==> config.mk <==
export PLATFORM = ihp-sg13g2
export DESIGN_NAME = relu_backprop_unit
export DESIGN_NICKNAME = d
export VERILOG_FILES = /design/src/rtl/relu_pkg.sv /design/src/rtl/relu_backprop_unit_fifo.sv /design/src/rtl/relu_backprop_unit.sv
export SDC_FILE = /design/constraint.sdc
export NUM_CORES = 1
export LEC_CHECK = 0
export ABC_AREA = 0
export CAP_MARGIN = 25
export CELL_PAD_IN_SITES_DETAIL_PLACEMENT = 0
export CELL_PAD_IN_SITES_GLOBAL_PLACEMENT = 1
export CORE_ASPECT_RATIO = 0.9
export CORE_UTILIZATION = 45
export DETAILED_ROUTE_END_ITERATION = 7
export DONT_BUFFER_PORTS = 1
export PLACE_DENSITY = 0.77
export SYNTH_ARGS = -nofsm -noshare
export SYNTH_HDL_FRONTEND = slang
export SYNTH_HIERARCHICAL = 1
export SYNTH_SLANG_ARGS = --single-unit
==> constraint.sdc <==
create_clock -name clk -period 2.67 [get_ports clk]
set_input_delay 0.534 -clock clk [delete_from_list [all_inputs] [get_ports clk]]
set_output_delay 0.534 -clock clk [all_outputs]
set_load 0.05 [all_outputs]
==> src/rtl/relu_pkg.sv <==
// Shared types and helpers for the ReLU backprop unit.
// The mask is the sign-and-nonzero test of a pre-activation value.
package relu_pkg;

  localparam int PRECISION_DEFAULT = 16;
  localparam int PRECISION_W = PRECISION_DEFAULT;

  typedef logic signed [PRECISION_W-1:0] data_t;

  function automatic bit relu_mask(data_t x);
    return !x[PRECISION_W-1] && (|x);
  endfunction

endpackage

==> src/rtl/relu_backprop_unit_fifo.sv <==
// One-bit-wide mask FIFO with count, clear and full/empty.
// Pushes and pops are internally gated by the registered count.
module relu_mask_fifo
  import relu_pkg::*;
#(
  parameter int DEPTH = 64,
  localparam int AW = $clog2(DEPTH),
  localparam int CW = $clog2(DEPTH + 1)
) (
  input  logic          clk,
  input  logic          rst,
  input  logic          clear_i,
  input  logic          push_i,
  input  logic          wdata_i,
  input  logic          pop_i,
  output logic          rdata_o,
  output logic          full_o,
  output logic          empty_o,
  output logic [CW-1:0] count_o
);

  logic [DEPTH-1:0] mem_q;
  logic [AW-1:0]    wptr_q;
  logic [AW-1:0]    rptr_q;
  logic [CW-1:0]    count_q;
  logic             do_push;
  logic             do_pop;

  assign full_o  = (count_q == CW'(DEPTH));
  assign empty_o = (count_q == '0);
  assign count_o = count_q;
  assign rdata_o = mem_q[rptr_q];

  assign do_push = push_i && !full_o;
  assign do_pop  = pop_i && !empty_o;

  // Pointers wrap naturally because DEPTH is a power of two.
  always_ff @(posedge clk or posedge rst) begin
    if (rst) begin
      mem_q   <= '0;
      wptr_q  <= '0;
      rptr_q  <= '0;
      count_q <= '0;
    end else if (clear_i) begin
      wptr_q  <= '0;
      rptr_q  <= '0;
      count_q <= '0;
    end else begin
      if (do_push) begin
        mem_q[wptr_q] <= wdata_i;
        wptr_q        <= wptr_q + 1'b1;
      end
      if (do_pop) begin
        rptr_q <= rptr_q + 1'b1;
      end
      count_q <= count_q + CW'(do_push) - CW'(do_pop);
    end
  end

endmodule

==> src/rtl/relu_backprop_unit.sv <==
// ReLU forward stage that records masks and gates backward gradients.
// Results are registered; output paths carry no backpressure.
module relu_backprop_unit
  import relu_pkg::*;
#(
  parameter int PRECISION = PRECISION_DEFAULT,
  parameter int DEPTH = 64,
  localparam int CW = $clog2(DEPTH + 1)
) (
  input  logic                        clk,
  input  logic                        rst,
  input  logic                        clear_i,
  input  logic                        fwd_valid_i,
  output logic                        fwd_ready_o,
  input  logic signed [PRECISION-1:0] fwd_data_i,
  output logic                        fwd_out_valid_o,
  output logic signed [PRECISION-1:0] fwd_out_data_o,
  input  logic                        bwd_valid_i,
  output logic                        bwd_ready_o,
  input  logic signed [PRECISION-1:0] bwd_grad_i,
  output logic                        bwd_out_valid_o,
  output logic signed [PRECISION-1:0] bwd_out_grad_o,
  output logic [CW-1:0]               count_o,
  output logic                        underflow_o
);

  logic full;
  logic empty;
  logic mask_rd;
  logic fwd_pos;
  logic fwd_acc;
  logic bwd_acc;

  logic                        fvld_q, fvld_d;
  logic signed [PRECISION-1:0] fdat_q, fdat_d;
  logic                        bvld_q, bvld_d;
  logic signed [PRECISION-1:0] bgrd_q, bgrd_d;
  logic                        uf_q, uf_d;

  if (PRECISION == PRECISION_W) begin : g_pkg_mask
    assign fwd_pos = relu_mask(fwd_data_i);
  end else begin : g_gen_mask
    assign fwd_pos = !fwd_data_i[PRECISION-1] && (|fwd_data_i);
  end

  // Ready is held low during reset so every output reads zero.
  assign fwd_ready_o = !full && !rst;
  assign bwd_ready_o = !empty;

  assign fwd_acc = fwd_valid_i && fwd_ready_o && !clear_i;
  assign bwd_acc = bwd_valid_i && bwd_ready_o && !clear_i;

  relu_mask_fifo #(
    .DEPTH (DEPTH)
  ) u_fifo (
    .clk     (clk),
    .rst     (rst),
    .clear_i (clear_i),
    .push_i  (fwd_acc),
    .wdata_i (fwd_pos),
    .pop_i   (bwd_acc),
    .rdata_o (mask_rd),
    .full_o  (full),
    .empty_o (empty),
    .count_o (count_o)
  );

  always_comb begin
    fvld_d = fwd_acc;
    fdat_d = fdat_q;
    bvld_d = bwd_acc;
    bgrd_d = bgrd_q;
    uf_d   = uf_q;
    if (fwd_acc) fdat_d = fwd_pos ? fwd_data_i : '0;
    if (bwd_acc) bgrd_d = mask_rd ? bwd_grad_i : '0;
    if (clear_i) uf_d = 1'b0;
    else if (bwd_valid_i && empty) uf_d = 1'b1;
  end

  always_ff @(posedge clk or posedge rst) begin
    if (rst) begin
      fvld_q <= 1'b0;
      fdat_q <= '0;
      bvld_q <= 1'b0;
      bgrd_q <= '0;
      uf_q   <= 1'b0;
    end else begin
      fvld_q <= fvld_d;
      fdat_q <= fdat_d;
      bvld_q <= bvld_d;
      bgrd_q <= bgrd_d;
      uf_q   <= uf_d;
    end
  end

  assign fwd_out_valid_o = fvld_q;
  assign fwd_out_data_o  = fdat_q;
  assign bwd_out_valid_o = bvld_q;
  assign bwd_out_grad_o  = bgrd_q;
  assign underflow_o     = uf_q;

endmodule

Yosys cells after proc, flatten, opt, wreduce, memory -nomap -nowiden --
Index checks and enable logic that the tools add are counted.
Word-level totals: flip-flop bits (word level) 118, latch bits 0, bits in writable memories 0, bits in read-only memories 0, input bits 37, output and inout port bits 44, word-level logic and storage cells 53, memories 0
Cells by class: add/subtract/negate cells 4, $mul 0, divide/modulo/power cells 0, $lt $le $gt $ge 3, eq/ne operators 1, shift-type cells 0, multiplexer cells 14, bitwise operators 1, reductions and logical operators 21
Operators with widths (number):
- 64-bit bitwise mux | 1
- 16-bit two-way mux | 2
- 6-bit two-way mux | 4
- 16-bit OR reduction | 1
- 6-bit by 7-bit < comparator with 1-bit output (second input constant) | 2
- 6-bit by 1-bit adder with 6-bit output (second input constant) | 2
- 1-bit logical AND | 10
- 7-bit by 1-bit adder with 7-bit output | 1
- 7-bit equality test (second input constant) | 1
- 7-bit zero test | 1
- 7-bit two-way mux | 1
- 7-bit by 1-bit subtractor with 7-bit output | 1
- 1-bit binary-select mux with 6-bit select | 1
- 1-bit demux with 6-bit select | 1
- 6-bit by 1-bit >= comparator with 1-bit output (second input constant) | 1
- 2-bit nonzero test | 3
- 1-bit zero test | 5
- 1-bit two-way mux | 4
- 2-bit AND reduction | 1
- 1-bit NOT | 1

Logic depth before layout (Yosys ltp) --
Gate-level depths: netlist of run 1.
depth after elaboration 9, mapped depth 16, gate-level depth less buffers 11

By module --
Netlist of run 1, hierarchy kept.
Modules (own cells, without submodules):
- relu_mask_fifo | times used 1, cells an instance 423, area each 8279.0 um^2
- relu_backprop_unit | times used 1, cells an instance 118, area each 2741.6 um^2

Worst setup path after synthesis of run 1 --
OpenSTA, ideal clock, no wires.
path type register to register, from register u_fifo.count_q[1] (netlist: u_fifo/count_o[1]), to register u_fifo.mem_q[24], arrival 2.398 ns, data required time 2.548 ns, path slack 0.149 ns, stages on the path, launching flop included 17, buffers on the path 7, cells stage by stage dfrbpq_1 > buf_4 > nor4_2 > nand3_1 > buf_4 > inv_1 > nor2_1 > nand3b_1 > buf_4 > buf_4 > inv_1 > buf_1 > buf_1 > nand4_1 > buf_8 > nor4_1 > mux2_1
On the way: cells in the longest elaborated chain, start to end 7
RTL lines:
- start, declared | line relu_backprop_unit_fifo.sv:25 | logic [CW-1:0] count_q;
- start signal, assigned | line relu_backprop_unit_fifo.sv:56 | count_q <= count_q + CW'(do_push) - CW'(do_pop);
- 7-bit equality test | line relu_backprop_unit_fifo.sv:29 | assign full_o = (count_q == CW'(DEPTH));
- named net full | line relu_backprop_unit.sv:27 | logic full;
- 1-bit zero test | line relu_backprop_unit.sv:47 | assign fwd_ready_o = !full && !rst;
- 1-bit logical AND | line relu_backprop_unit.sv:47
- named net fwd_ready_o | line relu_backprop_unit.sv:14 | output logic fwd_ready_o,
- 1-bit logical AND (2 in series) | line relu_backprop_unit.sv:50 | assign fwd_acc = fwd_valid_i && fwd_ready_o && !clear_i;
- named net fvld_d | line relu_backprop_unit.sv:34 | logic fvld_q, fvld_d;
- 1-bit logical AND | line relu_backprop_unit_fifo.sv:34 | assign do_push = push_i && !full_o;
- 2-bit AND reduction (no line)
- end signal, assigned by index | line relu_backprop_unit_fifo.sv:50 | mem_q[wptr_q] <= wdata_i;
- end, declared | line relu_backprop_unit_fifo.sv:22 | logic [DEPTH-1:0] mem_q;
The timed path passes the listed nets, and every way through them passes these cells. A chain may end at the register's enable or synchronous reset.

Worst setup path in the final report of run 1 --
from register u_fifo.count_q[3] (netlist: u_fifo/count_o[3]), to output bwd_ready_o
On the way: cells in the longest elaborated chain, start to end 2
RTL lines:
- 7-bit zero test | line relu_backprop_unit_fifo.sv:30 | assign empty_o = (count_q == '0);
- named net empty | line relu_backprop_unit.sv:28 | logic empty;
- 1-bit zero test | line relu_backprop_unit.sv:48 | assign bwd_ready_o = !empty;
- end, declared | line relu_backprop_unit.sv:19 | output logic bwd_ready_o,
The timed path passes the listed nets, and every way through them passes these cells.

==> results of run 1 <==
## critical path, stage by stage, from the launching register on
cell and delay, ns:
dfrbpq_1 0.33, nor4_2 0.29, nand3b_1 0.38, inv_1 0.17, inv_1 0.22
## cell usage after synthesis (all sizes together), types with 5 or more instances
cell type	number
nand4	12
nor2b	29
mux2	102
xor2	10
mux4	16
nor4	8
nor2	46
buf	49
and4	5
nand3	32
nand2	37
a21oi	7
nor3	7
inv	13
dfrbpq	117
and2	28
nand2b	5
## metal layers
layer / wire, um / vias to the layer above
Metal1: - / 2113
Metal2: 10600 / 1947
Metal3: 9130 / 86
Metal4: 595 / 0
Metal5: 0 / -
## sequential cells by signal, indices dropped and copies added, names as in the netlist
| signal | count |
|---|---|
| fwd_out_valid_o | 1 |
| u_fifo/count_o | 7 |
| underflow_o | 1 |
| u_fifo/rptr_q | 6 |
| bwd_out_grad_o | 16 |
| bwd_out_valid_o | 1 |
| u_fifo/mem_q | 64 |
| fwd_out_data_o | 15 |
| u_fifo/wptr_q | 6 |
## through the flow
stage | total power, W | hold WS (ns)
6_report | 0.00534 | 0.230
5_1_grt | 0.00549 | 0.202
4_1_cts | 0.00537 | 0.217
3_5_place_dp | 0.00290 | 0.311
3_3_place_gp | 0.00289 | 0.308
2_1_floorplan | 0.00284 | 0.298
## cell families (layout without fill, tap and decap cells)
family	after synthesis	after routing	synth area share (%)
AO/OA/AOI/OAI	16	16	1.53
XOR/XNOR	13	13	1.71
buffers and inverters	62	132	5.12
flip-flops	117	117	52.0
multiplexers	118	118	22.4
other	1	1	0.0659
AND/OR/NAND/NOR	214	214	17.1
## power by group
group	internal [W]	switching, W	total (W)
registers	0.00250	0.000194	0.00270
clock network	0.00178	0.000684	0.00247
logic	0.0000881	0.0000884	0.000177
total	0.00438	0.000966	0.00534
## path summary, 6_finish.rpt
kind	end	slack (ns)	cells after the start	startpoint
setup / recovery	bwd_ready_o	0.38	4	u_fifo/count_o[3]$_DFF_PP0_
hold / removal	u_fifo/count_o[3]$_DFF_PP0_	0.23	1	clear_i
setup reg to reg	u_fifo/count_o[6]$_DFF_PP0_	0.45	12	u_fifo/count_o[3]$_DFF_PP0_
hold reg to reg	u_fifo/mem_q[58]$_DFFE_PP0P_	0.31	1	u_fifo/mem_q[58]$_DFFE_PP0P_
max in group asynchronous	u_fifo/mem_q[10]$_DFFE_PP0P_	1.69	3	rst
min in group asynchronous	u_fifo/mem_q[51]$_DFFE_PP0P_	0.43	1	rst
## final cells by class
cell class	count	area (sq um)
fill	1245	11100
timing repair buffer	59	430
sequential	117	5730
clock inverter	11	59.9
tie	1	7.26
multi-input combinational	361	4720
clock buffer	49	1500
inverter	13	72.6
==> impl_results.md, run 1 <==
* Final min period at 2.29 ns
* Largest net degree at the start of global routing at 28
* Post-DP Area at 0.0110 sq mm
* Max-cap violations at 0
* Endpoint class of the critical path: primary output
* Global-route wire length before repair at around 31000 um
* Setup Skew at about 0.0096 ns
* Arrival @ worst endpoint at 1.76 ns
* Hold-fix buffers at CTS at 0
* Post-route cell area at 0.0125 sq mm
* Clk root buf: buf_8
* Post-Syn Area per Cell at 20.4 sq um
* Final Hold Vio Count at 0
* Die Width at 200 um
* Crit Path Max Fanout at 8
* #FFs+latches synth at 117
* Synth top area share at 52.0%
* Total gr overflow at 0
* Placed cell count at 551
* Metal2 GRT Util at between 10% and 20%
* Synth top area cells: dfrbpq_1, mux2_1, mux4_1, nor2_1, nand3_1
* H-tree Lvls at 5
* CTS Buf Count at 49
* Fin nets at 639
* Fin Setup TNS at 0 ns
* Max-fanout violation count at 1
* Kind of critical path: reg2out
* Initial core utilization at 46.6%
* Routed len/inst at 33.2 um
* Port Buffer Count at 0
* Final cell count without fillers at 611
* Primary FF master, synth: dfrbpq_1
* Clock sinks at 117
* GRT Metal3 Usage at between 10% and 20%
* VDD IR max at a little over 5000 uV
* Critical Path Source Type: register
* Std-Cell Rows at 38
* Worst-skew pair later-pin latency at 0.37 ns
* Post-Place Worst Slack at 0.447 ns
* Fmax at 436 MHz
* Unique masters post-synth at 33
* Final worst slack at 0.378 ns
* CTS tree: done
* Leakage at 783 nW
* DP Wirelength at about 15000 um
* Drc violations at 0
* RSZ-0062 raised after global routing: false
* Routed Antenna Nets at 0
* Synthesis-to-layout area growth at 13.6%
* Fin. max-slew vios at 0
* HP Class: in2reg
* Layout cell share with drive strength beyond 1 at 9.82%
* Tapcell count at 0
* Core area at 0.0236 sq mm
* Die ar. at 0.0367 sq mm
* Status: complete, but fails checks
* Initial antenna violation count at 0
* Post-synthesis cell area at roughly 0.011 sq mm
* CP required at around 2.1 ns
* Post-layout util at 53.0%
* Drt total wl at ~20000 um
* Die H at approximately 180 um
* Via density at 6.79
* Vias at roughly 4100
* # diodes at 0
* Setup violators final at 0
* Power per Cell Area at 427 mW/mm^2
* GR peak layer: Metal2
* Vias in the first global route at 4405
* Commonest non-fill, non-tap cell in the layout: dfrbpq_1
* Routability cong. at 0.507
* Metal4 usage at less than 1%
* Worst slew pin tran at between 0.4 and 0.5 ns
* Failing checks: max-fanout violations
* # IOs at 81
* Longest Clk Path Bufs at 3
* Postcts setup bufs at 0
* Synth Net Count at between 500 and 600
* 1st-iter DRT viols at a little under 200
* Rel. slew slack at between 80% and 90%
* Most frequent cells in the layout: dfrbpq_1, mux2_1, buf_1
* Sequential area share after synthesis at 52.0%
* Final period utilization at 85.9%
* Largest area contributor in the netlist: dfrbpq_1
* Total track usage at 7.53%
* 1st-pass router iterations at 5
* Mapped Cells at 541
* Post-cts sizing count at 0
* Synthesis warning total at 4
* Reg clk slew, reported paths at around 0.02 ns
No activity file was read; power rests on OpenSTA's default activity.
==> inputs of run 2 (changes only) <==
--- a/config.mk
+++ b/config.mk
@@ -13,7 +13,7 @@
 export CORE_UTILIZATION = 45
 export DETAILED_ROUTE_END_ITERATION = 7
 export DONT_BUFFER_PORTS = 1
-export PLACE_DENSITY = 0.77
+export PLACE_DENSITY = 0.75
 export SYNTH_ARGS = -nofsm -noshare
 export SYNTH_HDL_FRONTEND = slang
 export SYNTH_HIERARCHICAL = 1
==> impl_results.md, run 2 (same netlist as run 1, synthesis figures left out) <==
* Status: complete, but fails checks
* Failing checks: max-fanout violations
* DP Wirelength at 14900 um
* # diodes at 0
* Die ar. at approximately 0.037 sq mm
* Core area at 0.0236 sq mm
* Global-route wire length before repair at around 32000 um
* HP Class: in2reg
* Tapcell count at 0
* Endpoint class of the critical path: primary output
* Clock sinks at 117
* Post-layout util at between 50% and 60%
* Fin Setup TNS at 0 ns
* Arrival @ worst endpoint at between 1.5 and 2 ns
* Max-cap violations at 0
* 1st-iter DRT viols at 221
* Final min period at 2.31 ns
* Kind of critical path: reg2out
* Vias in the first global route at 4464
* CP required at 2.14 ns
* 1st-pass router iterations at 5
* CTS tree: done
* Commonest non-fill, non-tap cell in the layout: dfrbpq_1
* Die Width at 200 um
* H-tree Lvls at 5
* Rel. slew slack at between 80% and 90%
* Reg clk slew, reported paths at 0.03 ns
* Critical Path Source Type: register
* Most frequent cells in the layout: dfrbpq_1, mux2_1, buf_1
* Std-Cell Rows at 38
* Largest net degree at the start of global routing at 28
* Tot Pwr at 0.00536 W
* Max reg flops at 64
* Most flops, register: u_fifo/mem_q
* Drt total wl at 20000 um
* Setup violators final at 0
* Routability cong. at just under 0.5
* Setup Skew at 0.00632 ns
* RSZ-0062 raised after global routing: false
* Total track usage at 7.51%
* # IOs at 81
* Layout cell share with drive strength beyond 1 at 10.0%
* Fin nets at 638
* Initial antenna violation count at 0
* Synthesis-to-layout area growth at 13.6%
* VDD IR max at 7430 uV
* Total gr overflow at 0
* Die H at 183 um
* Power per Cell Area at 428 mW/mm^2
* Vias at 4109
* Leakage at 785 nW
* Worst slew pin tran at 0.483 ns
* Final Hold Vio Count at 0
* Worst-skew pair later-pin latency at 0.36 ns
* Post-cts sizing count at 0
* Final period utilization at 86.7%
* Fmax at approximately 430 MHz
* Clk root buf: buf_8
* Fin. max-slew vios at 0
* Initial core utilization at 46.6%
* Routed len/inst at 32.8 um
* Longest Clk Path Bufs at 3
* Postcts setup bufs at 0
* CTS Buf Count at 49
* Drc violations at 0
* Via density at 6.74
* Crit Path Max Fanout at 8
* Port Buffer Count at 0
* Max-fanout violation count at 1
* Hold-fix buffers at CTS at 0
* Filler cells at 1248
* Routed Antenna Nets at 0
## run 2: final timing paths
kind,startpoint,to,slack [ns],cells after the start
setup / recovery,u_fifo/count_o[1]$_DFF_PP0_,bwd_ready_o,0.36,4
hold / removal,clear_i,u_fifo/count_o[0]$_DFF_PP0_,0.22,1
setup reg to reg,u_fifo/count_o[4]$_DFF_PP0_,u_fifo/mem_q[24]$_DFFE_PP0P_,0.52,11
hold reg to reg,u_fifo/mem_q[6]$_DFFE_PP0P_,u_fifo/mem_q[6]$_DFFE_PP0P_,0.31,1
max in group asynchronous,rst,u_fifo/mem_q[2]$_DFFE_PP0P_,1.55,4
min in group asynchronous,rst,fwd_out_data_o[9]$_DFFE_PP0P_,0.37,1
## run 2: layer usage
layer | up-vias | track usage [%] | wire length (um)
Metal5 | - | 0 | 0
Metal2 | 1958 | 18.2 | 10800
Metal4 | 0 | 0 | 99
Metal3 | 30 | 12.4 | 9140
Metal1 | 2121 | - | -
## run 2: worst max-delay path: stages, from the launching register on
cell,delay (ns)
dfrbpq_1,0.35
nor4_2,0.30
nand3b_1,0.39
inv_1,0.15
inv_1,0.21
## run 2: report_power, final
group          internal (W)  switching [W]  total [W]
clock               0.00178       0.000698    0.00248
sequential          0.00250       0.000192    0.00270
combinational     0.0000889      0.0000898   0.000179
## run 2: cell type report
class | count | area [sq um] | share of cell area (%)
repair buffers | 58 | 430 | 3.43
clock buffers | 49 | 1500 | 12.0
inverters | 13 | 72.6 | 0.580
flip-flops and latches | 117 | 5730 | 45.8
tie cells | 1 | 7.26 | 0.0580
multi-input cells | 361 | 4720 | 37.7
clock inverters | 11 | 59.9 | 0.478
## run 2: stage by stage
| stage | hold WS, ns | cells | worst slack (ns) | cell area, sq um |
|---|---|---|---|---|
| after global routing | 0.216 | 610 | 0.188 | 12500 |
| after CTS | 0.215 | 610 | 0.347 | 12500 |
| after floorplan | 0.298 | 541 | 0.149 | 11000 |
| after global placement | 0.308 | 550 | 0.644 | 11000 |
| final | 0.223 | 610 | 0.356 | 12500 |
| after detailed placement | 0.311 | 550 | 0.557 | 11000 |
